<file path="config.mk">
export PLATFORM = ihp-sg13g2
export DESIGN_NAME = fifo_stream_reader_flat
export DESIGN_NICKNAME = d
export VERILOG_FILES = /design/src/rtl/fifo_stream_pkg.sv /design/src/rtl/fifo_stream_reader_if.sv /design/src/rtl/stream_skid_buf.sv /design/src/rtl/fifo_stream_reader.sv /design/src/flat_wrapper.sv
export SDC_FILE = /design/constraint.sdc
export NUM_CORES = 1
export LEC_CHECK = 0
export BUFFER_PORTS_ARGS = -buffer_cell sg13g2_buf_2
export CORE_UTILIZATION = 40
export DETAILED_ROUTE_END_ITERATION = 10
export GPL_ROUTABILITY_DRIVEN = 0
export GPL_TIMING_DRIVEN = 0
export PLACE_DENSITY = 0.71
export SETUP_SLACK_MARGIN = 0.4
export SLEW_MARGIN = 20
export SYNTH_ARGS = -nofsm -noshare
export SYNTH_HDL_FRONTEND = slang
export SYNTH_SLANG_ARGS = --single-unit
</file>
<file path="constraint.sdc">
create_clock -name clk -period 4.4 [get_ports clk]
set_input_delay 0.22 -clock clk [delete_from_list [all_inputs] [get_ports clk]]
set_output_delay 0.22 -clock clk [all_outputs]
set_load 0.005 [all_outputs]
</file>
<file path="src/rtl/fifo_stream_pkg.sv">
// fifo_stream_pkg: shared constants and helpers for
// FIFO-to-stream read adapters.
package fifo_stream_pkg;

  localparam int DEF_DATA_WIDTH = 64;
  localparam int DEF_LEN_WIDTH  = 16;
  localparam int RD_LAT_MIN     = 1;
  localparam int RD_LAT_MAX     = 3;

  function automatic int clog2(input int n);
    int r;
    r = 0;
    for (int v = n - 1; v > 0; v = v >> 1) begin
      r++;
    end
    return (r == 0) ? 1 : r;
  endfunction

  function automatic bit rd_lat_ok(input int lat);
    return (lat >= RD_LAT_MIN) && (lat <= RD_LAT_MAX);
  endfunction

endpackage

</file>
<file path="src/rtl/fifo_stream_reader_if.sv">
// fifo_stream_reader_if: valid/ready stream with
// packet framing, master drives data.
interface fifo_stream_reader_if
  import fifo_stream_pkg::*;
#(
  parameter int DATA_WIDTH = DEF_DATA_WIDTH
);
  logic                  m_valid;
  logic                  m_ready;
  logic [DATA_WIDTH-1:0] m_data;
  logic                  m_last;

  modport master (
    output m_valid,
    output m_data,
    output m_last,
    input  m_ready
  );

  modport slave (
    input  m_valid,
    input  m_data,
    input  m_last,
    output m_ready
  );
endinterface

</file>
<file path="src/rtl/stream_skid_buf.sv">
// stream_skid_buf: small circular buffer with push/pop,
// registered head word and occupancy count.
module stream_skid_buf
  import fifo_stream_pkg::*;
#(
  parameter int DEPTH      = 3,
  parameter int DATA_WIDTH = DEF_DATA_WIDTH
) (
  input  logic                  clk,
  input  logic                  rst,
  input  logic                  push,
  input  logic [DATA_WIDTH-1:0] din,
  input  logic                  pop,
  output logic [DATA_WIDTH-1:0] dout,
  output logic                  valid,
  output logic [clog2(DEPTH+1)-1:0] occ
);
  localparam int PW = clog2(DEPTH);
  localparam int OW = clog2(DEPTH + 1);

  logic [DATA_WIDTH-1:0] mem [DEPTH];
  logic [PW-1:0]         wr_ptr;
  logic [PW-1:0]         rd_ptr;
  logic                  do_pop;

  function automatic logic [PW-1:0] nxt(
    input logic [PW-1:0] p
  );
    return (p == PW'(DEPTH - 1)) ? '0 : p + PW'(1);
  endfunction

  assign valid  = (occ != '0);
  assign do_pop = pop && valid;
  assign dout   = mem[rd_ptr];

  // storage and write pointer; cleared so the head reads zero
  always_ff @(posedge clk or posedge rst) begin
    if (rst) begin
      for (int i = 0; i < DEPTH; i++) begin
        mem[i] <= '0;
      end
      wr_ptr <= '0;
    end else if (push) begin
      mem[wr_ptr] <= din;
      wr_ptr      <= nxt(wr_ptr);
    end
  end

  // read pointer advances on every accepted pop
  always_ff @(posedge clk or posedge rst) begin
    if (rst) begin
      rd_ptr <= '0;
    end else if (do_pop) begin
      rd_ptr <= nxt(rd_ptr);
    end
  end

  // occupancy holds when a push and a pop coincide
  always_ff @(posedge clk or posedge rst) begin
    if (rst) begin
      occ <= '0;
    end else begin
      unique case ({push, do_pop})
        2'b10:   occ <= occ + OW'(1);
        2'b01:   occ <= occ - OW'(1);
        default: occ <= occ;
      endcase
    end
  end

endmodule

</file>
<file path="src/rtl/fifo_stream_reader.sv">
// fifo_stream_reader: drains a synchronous FIFO into a
// valid/ready stream with optional packet framing.
module fifo_stream_reader
  import fifo_stream_pkg::*;
#(
  parameter int DATA_WIDTH = DEF_DATA_WIDTH,
  parameter int RD_LATENCY = 1,
  parameter int LEN_WIDTH  = DEF_LEN_WIDTH
) (
  input  logic                  clk,
  input  logic                  rst,
  input  logic                  enable,
  input  logic [LEN_WIDTH-1:0]  pkt_len,
  input  logic                  fifo_empty,
  output logic                  fifo_rd_en,
  input  logic [DATA_WIDTH-1:0] fifo_data,
  fifo_stream_reader_if.master  m,
  output logic                  idle
);
  localparam int SKID_DEPTH = RD_LATENCY + 2;
  localparam int OW = clog2(SKID_DEPTH + 1);

  if (!rd_lat_ok(RD_LATENCY)) begin : g_bad_lat
    $error("fifo_stream_reader: RD_LATENCY must be 1..3");
  end

  logic                  run_q;
  logic [RD_LATENCY-1:0] inflight;
  logic [OW-1:0]         occ;
  logic                  land;
  logic                  pop;
  int                    load;
  logic [LEN_WIDTH-1:0]  beat_cnt;
  logic [LEN_WIDTH-1:0]  last_idx;
  logic                  at_last;

  function automatic int ones(
    input logic [RD_LATENCY-1:0] v
  );
    int c;
    c = 0;
    for (int i = 0; i < RD_LATENCY; i++) begin
      if (v[i]) c++;
    end
    return c;
  endfunction

  // reads stay off until the first clock after reset
  always_ff @(posedge clk or posedge rst) begin
    if (rst) run_q <= 1'b0;
    else     run_q <= 1'b1;
  end

  // issue only when buffered + in-flight + new read fit
  always_comb begin
    load       = int'(occ) + ones(inflight);
    fifo_rd_en = run_q && enable && !fifo_empty &&
                 (load <= RD_LATENCY + 1);
  end

  // age issued reads until their data returns
  always_ff @(posedge clk or posedge rst) begin
    if (rst) begin
      inflight <= '0;
    end else begin
      inflight[0] <= fifo_rd_en;
      for (int i = 1; i < RD_LATENCY; i++) begin
        inflight[i] <= inflight[i-1];
      end
    end
  end

  assign land = inflight[RD_LATENCY-1];
  assign pop  = m.m_valid && m.m_ready;

  stream_skid_buf #(
    .DEPTH      (SKID_DEPTH),
    .DATA_WIDTH (DATA_WIDTH)
  ) u_buf (
    .clk   (clk),
    .rst   (rst),
    .push  (land),
    .din   (fifo_data),
    .pop   (pop),
    .dout  (m.m_data),
    .valid (m.m_valid),
    .occ   (occ)
  );

  assign last_idx = pkt_len - LEN_WIDTH'(1);
  assign at_last  = (pkt_len != '0) && (beat_cnt == last_idx);

  // beat position within the current packet
  always_ff @(posedge clk or posedge rst) begin
    if (rst) begin
      beat_cnt <= '0;
    end else if (pop) begin
      beat_cnt <= at_last ? '0 : beat_cnt + LEN_WIDTH'(1);
    end
  end

  assign m.m_last = m.m_valid && at_last;
  assign idle     = (occ == '0) && (inflight == '0) &&
                    !fifo_rd_en;

endmodule

</file>
<file path="src/flat_wrapper.sv">
// flat-port wrapper written by rule: the top's interface ports become plain ports
module fifo_stream_reader_flat import fifo_stream_pkg::*;
#(
  parameter int DATA_WIDTH = DEF_DATA_WIDTH,
  parameter int RD_LATENCY = 1,
  parameter int LEN_WIDTH  = DEF_LEN_WIDTH
)
  (clk, rst, enable, pkt_len, fifo_empty, fifo_rd_en, fifo_data, idle, m_m_valid, m_m_data, m_m_last, m_m_ready);
  fifo_stream_reader_if #(.DATA_WIDTH(DATA_WIDTH)) m_i ();
  input  logic clk;
  input  logic rst;
  input  logic enable;
  input  logic [LEN_WIDTH-1:0] pkt_len;
  input  logic fifo_empty;
  output logic fifo_rd_en;
  input  logic [DATA_WIDTH-1:0] fifo_data;
  output logic idle;
  output wire logic [$bits(m_i.m_valid)-1:0] m_m_valid;
  output wire logic [$bits(m_i.m_data)-1:0] m_m_data;
  output wire logic [$bits(m_i.m_last)-1:0] m_m_last;
  input wire logic [$bits(m_i.m_ready)-1:0] m_m_ready;
  assign m_m_valid = m_i.m_valid;
  assign m_m_data = m_i.m_data;
  assign m_m_last = m_i.m_last;
  assign m_i.m_ready = m_m_ready;
  fifo_stream_reader #(.DATA_WIDTH(DATA_WIDTH), .RD_LATENCY(RD_LATENCY), .LEN_WIDTH(LEN_WIDTH)) u_core (.clk(clk), .rst(rst), .enable(enable), .pkt_len(pkt_len), .fifo_empty(fifo_empty), .fifo_rd_en(fifo_rd_en), .fifo_data(fifo_data), .m(m_i), .idle(idle));
endmodule
</file>
==> results of run 1 <==
==> worst min path at each step <==
stage	startpoint	endpoint	cells after the start
3_5_place_dp	u_core.u_buf.wr_ptr[1]$_DFFE_PP0P_	u_core.u_buf.wr_ptr[1]$_DFFE_PP0P_	2
6_report	fifo_data[13]	u_core.u_buf.mem[77]$_DFFE_PP0P_	2
3_3_place_gp	u_core.u_buf.wr_ptr[1]$_DFFE_PP0P_	u_core.u_buf.wr_ptr[1]$_DFFE_PP0P_	2
5_1_grt	fifo_data[60]	u_core.u_buf.mem[124]$_DFFE_PP0P_	2
4_1_cts	fifo_data[13]	u_core.u_buf.mem[77]$_DFFE_PP0P_	2
2_1_floorplan	u_core.u_buf.wr_ptr[1]$_DFFE_PP0P_	u_core.u_buf.wr_ptr[1]$_DFFE_PP0P_	2
==> layout make-up <==
type	instances	share of cell area, %
plain buffers	64	2.336
tie cells	1	0.03291
multi-input cells	605	33.82
inverters	9	0.2303
repair buffers	245	9.312
clock buffers	33	6.293
flip-flops and latches	216	47.98
==> cells by family after synthesis <==
kind of cell              after synthesis
buffers and inverters                  73
and+or+nand+nor                       236
muxes                                 199
DFF                                   216
xor gates and xnor gates               23
AOI/OAI and AO/OA                     147
other                                   1
==> sequential cells by signal (all words and copies together) (netlist names) <==
name,count
u_core.u_buf.rd_ptr,2
u_core.u_buf.occ,2
u_core.beat_cnt,16
u_core.u_buf.mem,192
u_core.u_buf.wr_ptr,2
u_core.run_q,1
u_core.inflight,1
==> worst register-to-register path: cells and delay by family, from the launching register on <==
family / cells / stage delay [ns]
multiplexers: 1 / 0.23
buffers and inverters: 6 / 1.21
AND/OR/NAND/NOR: 2 / 0.32
flip-flops: 1 / 0.17
==> placed cells by master, fill, tap and decap left out, drive strengths merged <==
cell    netlist  final
dfrbpq      216    216
nand3         6      6
tiehi         1      1
o21ai        72     72
nor2b        81     81
nand2        68     68
nand2b        6      6
a221oi        2      2
and2          5      5
a21oi        69     69
a21o          2      2
xnor2        15     15
buf          64    342
nand4         8      8
mux2        199    199
nor4          5      5
nor3          6      6
xor2          8      8
inv           9      9
or2           4      4
a22oi         2      2
or4           4      4
and3          1      1
nand3b       13     13
nor2         28     28
or3           1      1
==> through the flow <==
stage	cells	hold WS [ns]	total power, mW
2_1_floorplan	895	0.2791	5.374
3_3_place_gp	1047	0.2957	6.139
3_5_place_dp	1140	0.3049	6.268
4_1_cts	1173	0.09720	7.847
5_1_grt	1173	0.09899	8.166
6_report	1173	0.1247	7.802
==> power breakdown <==
| group | switching, mW | internal (mW) |
|---|---|---|
| logic | 0.973 | 1.10 |
| registers | 0.282 | 3.88 |
| clock network | 0.560 | 1.00 |
==> layer usage <==
layer	up-vias	wire (µm)	GRT usage, %
Metal5	-	0	0
Metal1	3837	-	-
Metal3	70	17880	13.25
Metal2	3470	20850	19.72
Metal4	0	387	0
==> metrics.txt, run 1 <==
# TYPE chip_impl_metric gauge
chip_impl_metric{name="maximum_capacitance_violations",unit=""} 0
chip_impl_metric{name="cell_area_placed",unit="µm²"} 20670
chip_impl_metric{name="drive_above_1_share",unit="%"} 18.24
chip_impl_metric{name="highest_cell_delay_on_the_worst_timing_path",unit="ns"} 0.29
chip_impl_info{name="synth_top_cells_by_count",value="sg13g2_dfrbpq_1 (216), sg13g2_mux2_1 (196), sg13g2_nor2b_1 (81), sg13g2_o21ai_1 (72), sg13g2_a21oi_1 (69)"} 1
chip_impl_metric{name="clkLatencyLatePin",unit="ns"} 0.30
chip_impl_metric{name="ys.warnings.count",unit=""} 1
chip_impl_metric{name="final_antenna_net_count",unit=""} 0
chip_impl_metric{name="post_synth.cell_area_avg",unit="µm²"} 20.80
chip_impl_metric{name="die_x",unit="µm"} 250.7
chip_impl_metric{name="initial_core_util",unit="%"} 40.89
chip_impl_metric{name="wl_per_cell",unit="µm"} 33.34
chip_impl_metric{name="post_synth_instance_area",unit="µm²"} 18610
chip_impl_metric{name="core.rowCount",unit=""} 56
chip_impl_metric{name="area_of_all_sequential_standard_cells",unit="µm²"} 10580
chip_impl_info{name="ys_dominant_reg_cell",value="sg13g2_dfrbpq_1"} 1
chip_impl_info{name="critical-path-top-delay-family",value="buffers and inverters"} 1
chip_impl_metric{name="finalSetupViolCount",unit=""} 0
chip_impl_metric{name="power.static_leakage",unit="nW"} 1615
chip_impl_metric{name="pre_cts_ws",unit="ns"} 2.247
chip_impl_info{name="run_status",value="finished, final reports clean"} 1
chip_impl_metric{name="synth.distinct_cells",unit=""} 35
chip_impl_metric{name="setup_tns",unit="ns"} 0
chip_impl_info{name="worstSetupStartpoint",value="u_core.inflight$_DFF_PP0_"} 1
chip_impl_metric{name="multiInputGateArea",unit="µm²"} 7459
chip_impl_metric{name="globalRouteTotalUtil",unit="%"} 8.095
chip_impl_metric{name="timing.reg2reg.setup_slack",unit="ns"} 2.35
chip_impl_metric{name="grt_start_max_net_pins",unit=""} 9
chip_impl_metric{name="worst_r2r_path_depth",unit=""} 9
chip_impl_metric{name="synth-compound-area-share",unit="%"} 7.282
chip_impl_metric{name="design.core.area",unit="µm²"} 45520
chip_impl_metric{name="drv_fanout",unit=""} 0
chip_impl_info{name="cpMaxStageDelayCell",value="sg13g2_buf_1"} 1
chip_impl_metric{name="area_delta_synth_final",unit="%"} 18.50
chip_impl_metric{name="floorplan.io_pins",unit=""} 153
chip_impl_metric{name="max_freq",unit="MHz"} 488.8
chip_impl_metric{name="timing.final.crit_share",unit="%"} 46.49
chip_impl_info{name="hold_path_class",value="in2reg"} 1
chip_impl_metric{name="dp.final_hpwl",unit="mm"} 30.19
chip_impl_metric{name="layout.core_utilization",unit="%"} 48.45
chip_impl_metric{name="hold_viol",unit=""} 0
chip_impl_metric{name="cts-buffers-inserted",unit=""} 32
chip_impl_metric{name="post-route-worst-setup-slack",unit="ns"} 2.354
chip_impl_metric{name="cts.reportedPaths.clkPinSlew",unit="ns"} 0.03
chip_impl_metric{name="cp.depth",unit=""} 9
chip_impl_info{name="grt_setup_unrepaired",value="no"} 1
chip_impl_metric{name="yosys.area_share.xor_xnor",unit="%"} 1.794
chip_impl_metric{name="finish.net_count",unit=""} 1259
chip_impl_info{name="synth_comb_area_leader",value="multiplexers"} 1
chip_impl_metric{name="num_antenna_cells",unit=""} 0
chip_impl_metric{name="grt_overflow_total",unit=""} 0
chip_impl_info{name="timing.rr.start",value="u_core.inflight$_DFF_PP0_"} 1
chip_impl_metric{name="number_of_drc_violations_after_detailed_routing_iteration_0",unit=""} 305
chip_impl_info{name="synth_top_cells_by_area",value="sg13g2_dfrbpq_1 (57%), sg13g2_mux2_1 (19%), sg13g2_nor2b_1 (3.9%)"} 1
chip_impl_metric{name="syn_nets",unit=""} 980
chip_impl_metric{name="final_cell_area",unit="µm²"} 22060
chip_impl_metric{name="grt_pass1_vias",unit=""} 8005
chip_impl_metric{name="critical_path_peak_fanout",unit=""} 8
chip_impl_metric{name="tapcell.inserted",unit=""} 0
chip_impl_metric{name="clock_sinks",unit=""} 216
chip_impl_metric{name="timing.slew.headroom",unit="%"} 85.58
chip_impl_metric{name="clockBufferDepth",unit=""} 3
chip_impl_metric{name="totalWireLength",unit="mm"} 39.11
chip_impl_metric{name="yosys_register_bits",unit=""} 216
chip_impl_metric{name="detail_route.drc_violations",unit=""} 0
chip_impl_metric{name="final-max-slew-violation-count",unit=""} 0
chip_impl_metric{name="cp_data_required_time",unit="ns"} 4.58
chip_impl_metric{name="htree_levels",unit=""} 2
chip_impl_info{name="endpoint",value="u_core.u_buf.mem[133]$_DFFE_PP0P_"} 1
chip_impl_metric{name="power_per_cell_area",unit="nW/µm²"} 353.7
chip_impl_info{name="worstSetupPathType",value="reg2reg"} 1
chip_impl_metric{name="worst_ep_arrival_time",unit="ns"} 2.22
chip_impl_metric{name="drt_first_pass_iters",unit=""} 6
chip_impl_info{name="critical_path.reg2reg.endpoint",value="u_core.u_buf.mem[133]$_DFFE_PP0P_"} 1
chip_impl_metric{name="cts-resized-gates",unit=""} 0
chip_impl_metric{name="timing_worst_slew_pin_value",unit="ns"} 0.3616
chip_impl_metric{name="worst_clock_skew",unit="ns"} 0.004777
chip_impl_metric{name="die-height",unit="µm"} 250.7
chip_impl_metric{name="grt_pass1_wl",unit="mm"} 58.82
chip_impl_metric{name="finalWorstPathRequiredPeriod",unit="ns"} 2.046
chip_impl_info{name="cp_cell_instances",value="buf_1 -> buf_1 -> nor2b_1 -> nor2b_1 -> buf_1 -> buf_1 -> buf_1 -> buf_1 -> mux2_1"} 1
chip_impl_info{name="root_buffer_selected_by_cts",value="sg13g2_buf_8"} 1
chip_impl_metric{name="sequential_share_of_the_synthesized_area",unit="%"} 56.85
chip_impl_metric{name="yosys.area_share.simple",unit="%"} 11.57
chip_impl_metric{name="critical_path_buf_inv_count",unit=""} 6
chip_impl_info{name="crit_path_end_kind",value="flop"} 1
chip_impl_info{name="critPathLaunchType",value="flop"} 1
chip_impl_metric{name="routed_via_density",unit=""} 6.289
chip_impl_metric{name="cts.hold.buffers_added",unit=""} 0
chip_impl_metric{name="die_area",unit="µm²"} 62860
chip_impl_info{name="clock_tree_from_tritoncts",value="done"} 1
chip_impl_metric{name="numPortBuffers",unit=""} 152
chip_impl_metric{name="fillerInstances",unit=""} 2568
chip_impl_metric{name="syn-instance-count",unit=""} 895
chip_impl_metric{name="dr_total_vias",unit=""} 7377
chip_impl_metric{name="post_cts.repair.setup_buffers",unit=""} 0
chip_impl_metric{name="grt_antenna_before_repair",unit=""} 0
chip_impl_metric{name="post_synthesis_mux_area_share",unit="%"} 19.43
chip_impl_metric{name="post-synth-top-area-fraction",unit="%"} 56.85
chip_impl_metric{name="ir_worst_vdd",unit="V"} 0.002687
chip_impl_info{name="cpMostUsedCell",value="sg13g2_buf_1"} 1
chip_impl_info{name="synth_area_leader_cell",value="sg13g2_dfrbpq_1"} 1
chip_impl_info{name="yosysMostFrequentCell",value="sg13g2_dfrbpq_1"} 1
(Power assumes the default switching activity.)
==> inputs of run 2 (changes only) <==
==> constraint.sdc (replaced) <==
create_clock -name clk -period 2.1 [get_ports clk]
set_input_delay 0.105 -clock clk [delete_from_list [all_inputs] [get_ports clk]]
set_output_delay 0.105 -clock clk [all_outputs]
set_load 0.005 [all_outputs]
==> metrics.txt, run 2 (synthesized netlist as in run 1, its figures left out) <==
# TYPE chip_impl_metric gauge
chip_impl_info{name="root_buffer_selected_by_cts",value="sg13g2_buf_8"} 1
chip_impl_metric{name="grt_pass1_vias",unit=""} 8162
chip_impl_metric{name="proportion_of_power_drawn_by_flip_flops_and_latches",unit="%"} 52.8
chip_impl_metric{name="tapcell.inserted",unit=""} 0
chip_impl_metric{name="htree_levels",unit=""} 2
chip_impl_metric{name="globalRouteTotalUtil",unit="%"} 8.069
chip_impl_metric{name="grt_overflow_total",unit=""} 0
chip_impl_metric{name="core.rowCount",unit=""} 56
chip_impl_metric{name="grt_antenna_before_repair",unit=""} 0
chip_impl_metric{name="final-max-slew-violation-count",unit=""} 0
chip_impl_info{name="crit_path_end_kind",value="flop"} 1
chip_impl_metric{name="setup_tns",unit="ns"} 0
chip_impl_metric{name="dr_total_vias",unit=""} 7611
chip_impl_metric{name="finalSetupViolCount",unit=""} 0
chip_impl_metric{name="swShare",unit="%"} 23.14
chip_impl_metric{name="number_of_drc_violations_after_detailed_routing_iteration_0",unit=""} 345
chip_impl_metric{name="cp_data_required_time",unit="ns"} 2.28
chip_impl_metric{name="design.core.area",unit="µm²"} 45520
chip_impl_info{name="biggestRegsByFlops",value="u_core.u_buf.mem x192, u_core.beat_cnt x16"} 1
chip_impl_metric{name="fillerInstances",unit=""} 2471
chip_impl_metric{name="finish.net_count",unit=""} 1312
chip_impl_metric{name="detail_route.drc_violations",unit=""} 0
chip_impl_metric{name="power_switching",unit="mW"} 3.822
chip_impl_metric{name="cts-buffers-inserted",unit=""} 32
chip_impl_metric{name="die-height",unit="µm"} 250.7
chip_impl_metric{name="hold_viol",unit=""} 0
chip_impl_info{name="register_with_the_most_flip_flops",value="u_core.u_buf.mem"} 1
chip_impl_metric{name="p_comb_share",unit="%"} 27.3
chip_impl_metric{name="timing_worst_slew_pin_value",unit="ns"} 0.2895
chip_impl_metric{name="num_antenna_cells",unit=""} 0
chip_impl_metric{name="routed_via_density",unit=""} 6.208
chip_impl_metric{name="dr_wl_metal4",unit="µm"} 427
chip_impl_metric{name="metal2_length",unit="mm"} 20.54
chip_impl_metric{name="power.static_leakage",unit="nW"} 1585
chip_impl_metric{name="floorplan.io_pins",unit=""} 153
chip_impl_metric{name="grt_pass1_wl",unit="mm"} 59.05
chip_impl_metric{name="largest_register_ff_count",unit=""} 192
chip_impl_metric{name="totalWireLength",unit="mm"} 39.10
chip_impl_metric{name="metal3_length",unit="mm"} 18.14
chip_impl_metric{name="final_antenna_net_count",unit=""} 0
chip_impl_metric{name="drv_fanout",unit=""} 0
chip_impl_metric{name="worst_ep_arrival_time",unit="ns"} 1.82
chip_impl_metric{name="worst_clock_skew",unit="ns"} 0.004193
chip_impl_info{name="grt_setup_unrepaired",value="yes"} 1
chip_impl_metric{name="numPortBuffers",unit=""} 152
chip_impl_info{name="hold_path_class",value="in2reg"} 1
chip_impl_info{name="run_status",value="finished, final reports clean"} 1
chip_impl_metric{name="wl_per_cell",unit="µm"} 31.89
chip_impl_metric{name="layout.core_utilization",unit="%"} 50.73
chip_impl_metric{name="power_per_cell_area",unit="nW/µm²"} 715.2
chip_impl_metric{name="die_x",unit="µm"} 250.7
chip_impl_metric{name="cts.reportedPaths.clkPinSlew",unit="ns"} 0.03
chip_impl_metric{name="clockBufferDepth",unit=""} 3
chip_impl_info{name="critPathLaunchType",value="flop"} 1
chip_impl_metric{name="ir_worst_vdd",unit="V"} 0.009134
chip_impl_metric{name="drive_above_1_share",unit="%"} 21.29
chip_impl_metric{name="clock_sinks",unit=""} 216
chip_impl_info{name="most-common-layout-cells",value="sg13g2_dfrbpq_1 (216), sg13g2_mux2_1 (196), sg13g2_buf_2 (183)"} 1
chip_impl_metric{name="power_report.internal_total",unit="mW"} 12.69
chip_impl_metric{name="maximum_capacitance_violations",unit=""} 0
chip_impl_metric{name="timing.slew.headroom",unit="%"} 88.45
chip_impl_info{name="clock_tree_from_tritoncts",value="done"} 1
chip_impl_metric{name="dp.final_hpwl",unit="mm"} 29.81
chip_impl_metric{name="grt_start_max_net_pins",unit=""} 9
chip_impl_metric{name="max_freq",unit="MHz"} 608.4
chip_impl_metric{name="pwr-share-clk",unit="%"} 19.9
chip_impl_metric{name="post-layout-total-power",unit="mW"} 16.51
chip_impl_metric{name="critical_path_peak_fanout",unit=""} 8
chip_impl_metric{name="timing.final.crit_share",unit="%"} 78.27
chip_impl_metric{name="drt_first_pass_iters",unit=""} 4
chip_impl_metric{name="area_delta_synth_final",unit="%"} 24.07
chip_impl_metric{name="clkLatencyLatePin",unit="ns"} 0.30
chip_impl_info{name="final_common_cell",value="sg13g2_dfrbpq_1"} 1
chip_impl_info{name="worstSetupPathType",value="reg2reg"} 1
chip_impl_metric{name="finalWorstPathRequiredPeriod",unit="ns"} 1.644
chip_impl_metric{name="die_area",unit="µm²"} 62860
chip_impl_metric{name="initial_core_util",unit="%"} 40.89
## run 2: cell types whose count changed in the layout (fill, tap and decap cells not counted), sizes merged
cell,delta
dlygate4sd3,+51
buf,+2
## run 2: timing repair
| item | 4_1_cts | 5_1_grt |
|---|---|---|
| gates resized for setup | 32 | 30 |
| hold endpoints to repair | 69 | 26 |
| endpoints found under the setup margin | 163 | 157 |
| setup buffers | 4 | 2 |
| hold buffers | 33 | 18 |
| pin swaps | 3 | 5 |
## run 2: layout make-up
type / count / area (µm²) / area share (%)
Buffer: 64 / 535.2 / 2.318
Clock buffer: 33 / 1388 / 6.011
Inverter: 9 / 54.43 / 0.2357
Multi-Input combinational cell: 605 / 7477 / 32.38
Sequential cell: 216 / 10580 / 45.82
Tie cell: 1 / 7.258 / 0.03143
Timing Repair Buffer: 298 / 3048 / 13.20
## run 2: through the flow
stage | worst slack, ns | instance area (µm²) | std cells | hold slack [ns]
global route | 0.3860 | 23090 | 1226 | 0.00003866
detailed placement | 0.01761 | 20640 | 1136 | 0.3050
CTS | 0.4036 | 22680 | 1206 | 0.00004011
floorplan | 0.6635 | 18620 | 895 | 0.2342
finish | 0.4562 | 23090 | 1226 | 0.01713
global placement | 0.2804 | 20000 | 1047 | 0.2971
## run 2: power by group through the flow
| stage | Combinational (mW) | Clock [mW] | Sequential, mW |
|---|---|---|---|
| final | 4.51 | 3.28 | 8.73 |
| after global placement | 4.10 | 0 | 8.74 |
| after floorplan | 2.66 | 0 | 8.58 |
| after CTS | 4.46 | 3.30 | 8.73 |
| after detailed placement | 4.35 | 0 | 8.77 |
| after global routing | 4.96 | 3.45 | 8.86 |
## run 2: worst paths after layout
check	from	endpoint	slack, ns	cells after the start
max reg2reg	u_core.beat_cnt[12]$_DFFE_PP0P_	u_core.beat_cnt[1]$_DFFE_PP0P_	0.46	9
min	fifo_data[62]	u_core.u_buf.mem[126]$_DFFE_PP0P_	0.02	2
max	u_core.beat_cnt[12]$_DFFE_PP0P_	u_core.beat_cnt[1]$_DFFE_PP0P_	0.46	9
min in group asynchronous	rst	u_core.run_q$_DFF_PP0_	0.21	3
max in group asynchronous	rst	u_core.u_buf.mem[134]$_DFFE_PP0P_	1.04	6
min reg2reg	u_core.u_buf.mem[140]$_DFFE_PP0P_	u_core.u_buf.mem[140]$_DFFE_PP0P_	0.31	1
## run 2: critical path, cell delays in order (launching register included)
cell             delay [ns]
sg13g2_dfrbpq_1        0.17
sg13g2_buf_2           0.10
sg13g2_xnor2_1         0.13
sg13g2_mux2_2          0.21
sg13g2_mux2_1          0.14
sg13g2_or4_1           0.23
sg13g2_nor4_2          0.19
sg13g2_buf_8           0.13
sg13g2_buf_2           0.16
sg13g2_nor2_2          0.07
## run 2: routing by layer
layer	GRT usage [%]	up-vias	share of wire, %
Metal1	-	3944	-
Metal2	19.22	3591	53
Metal3	13.55	76	46
Metal4	0	0	1.1
Metal5	0	-	0
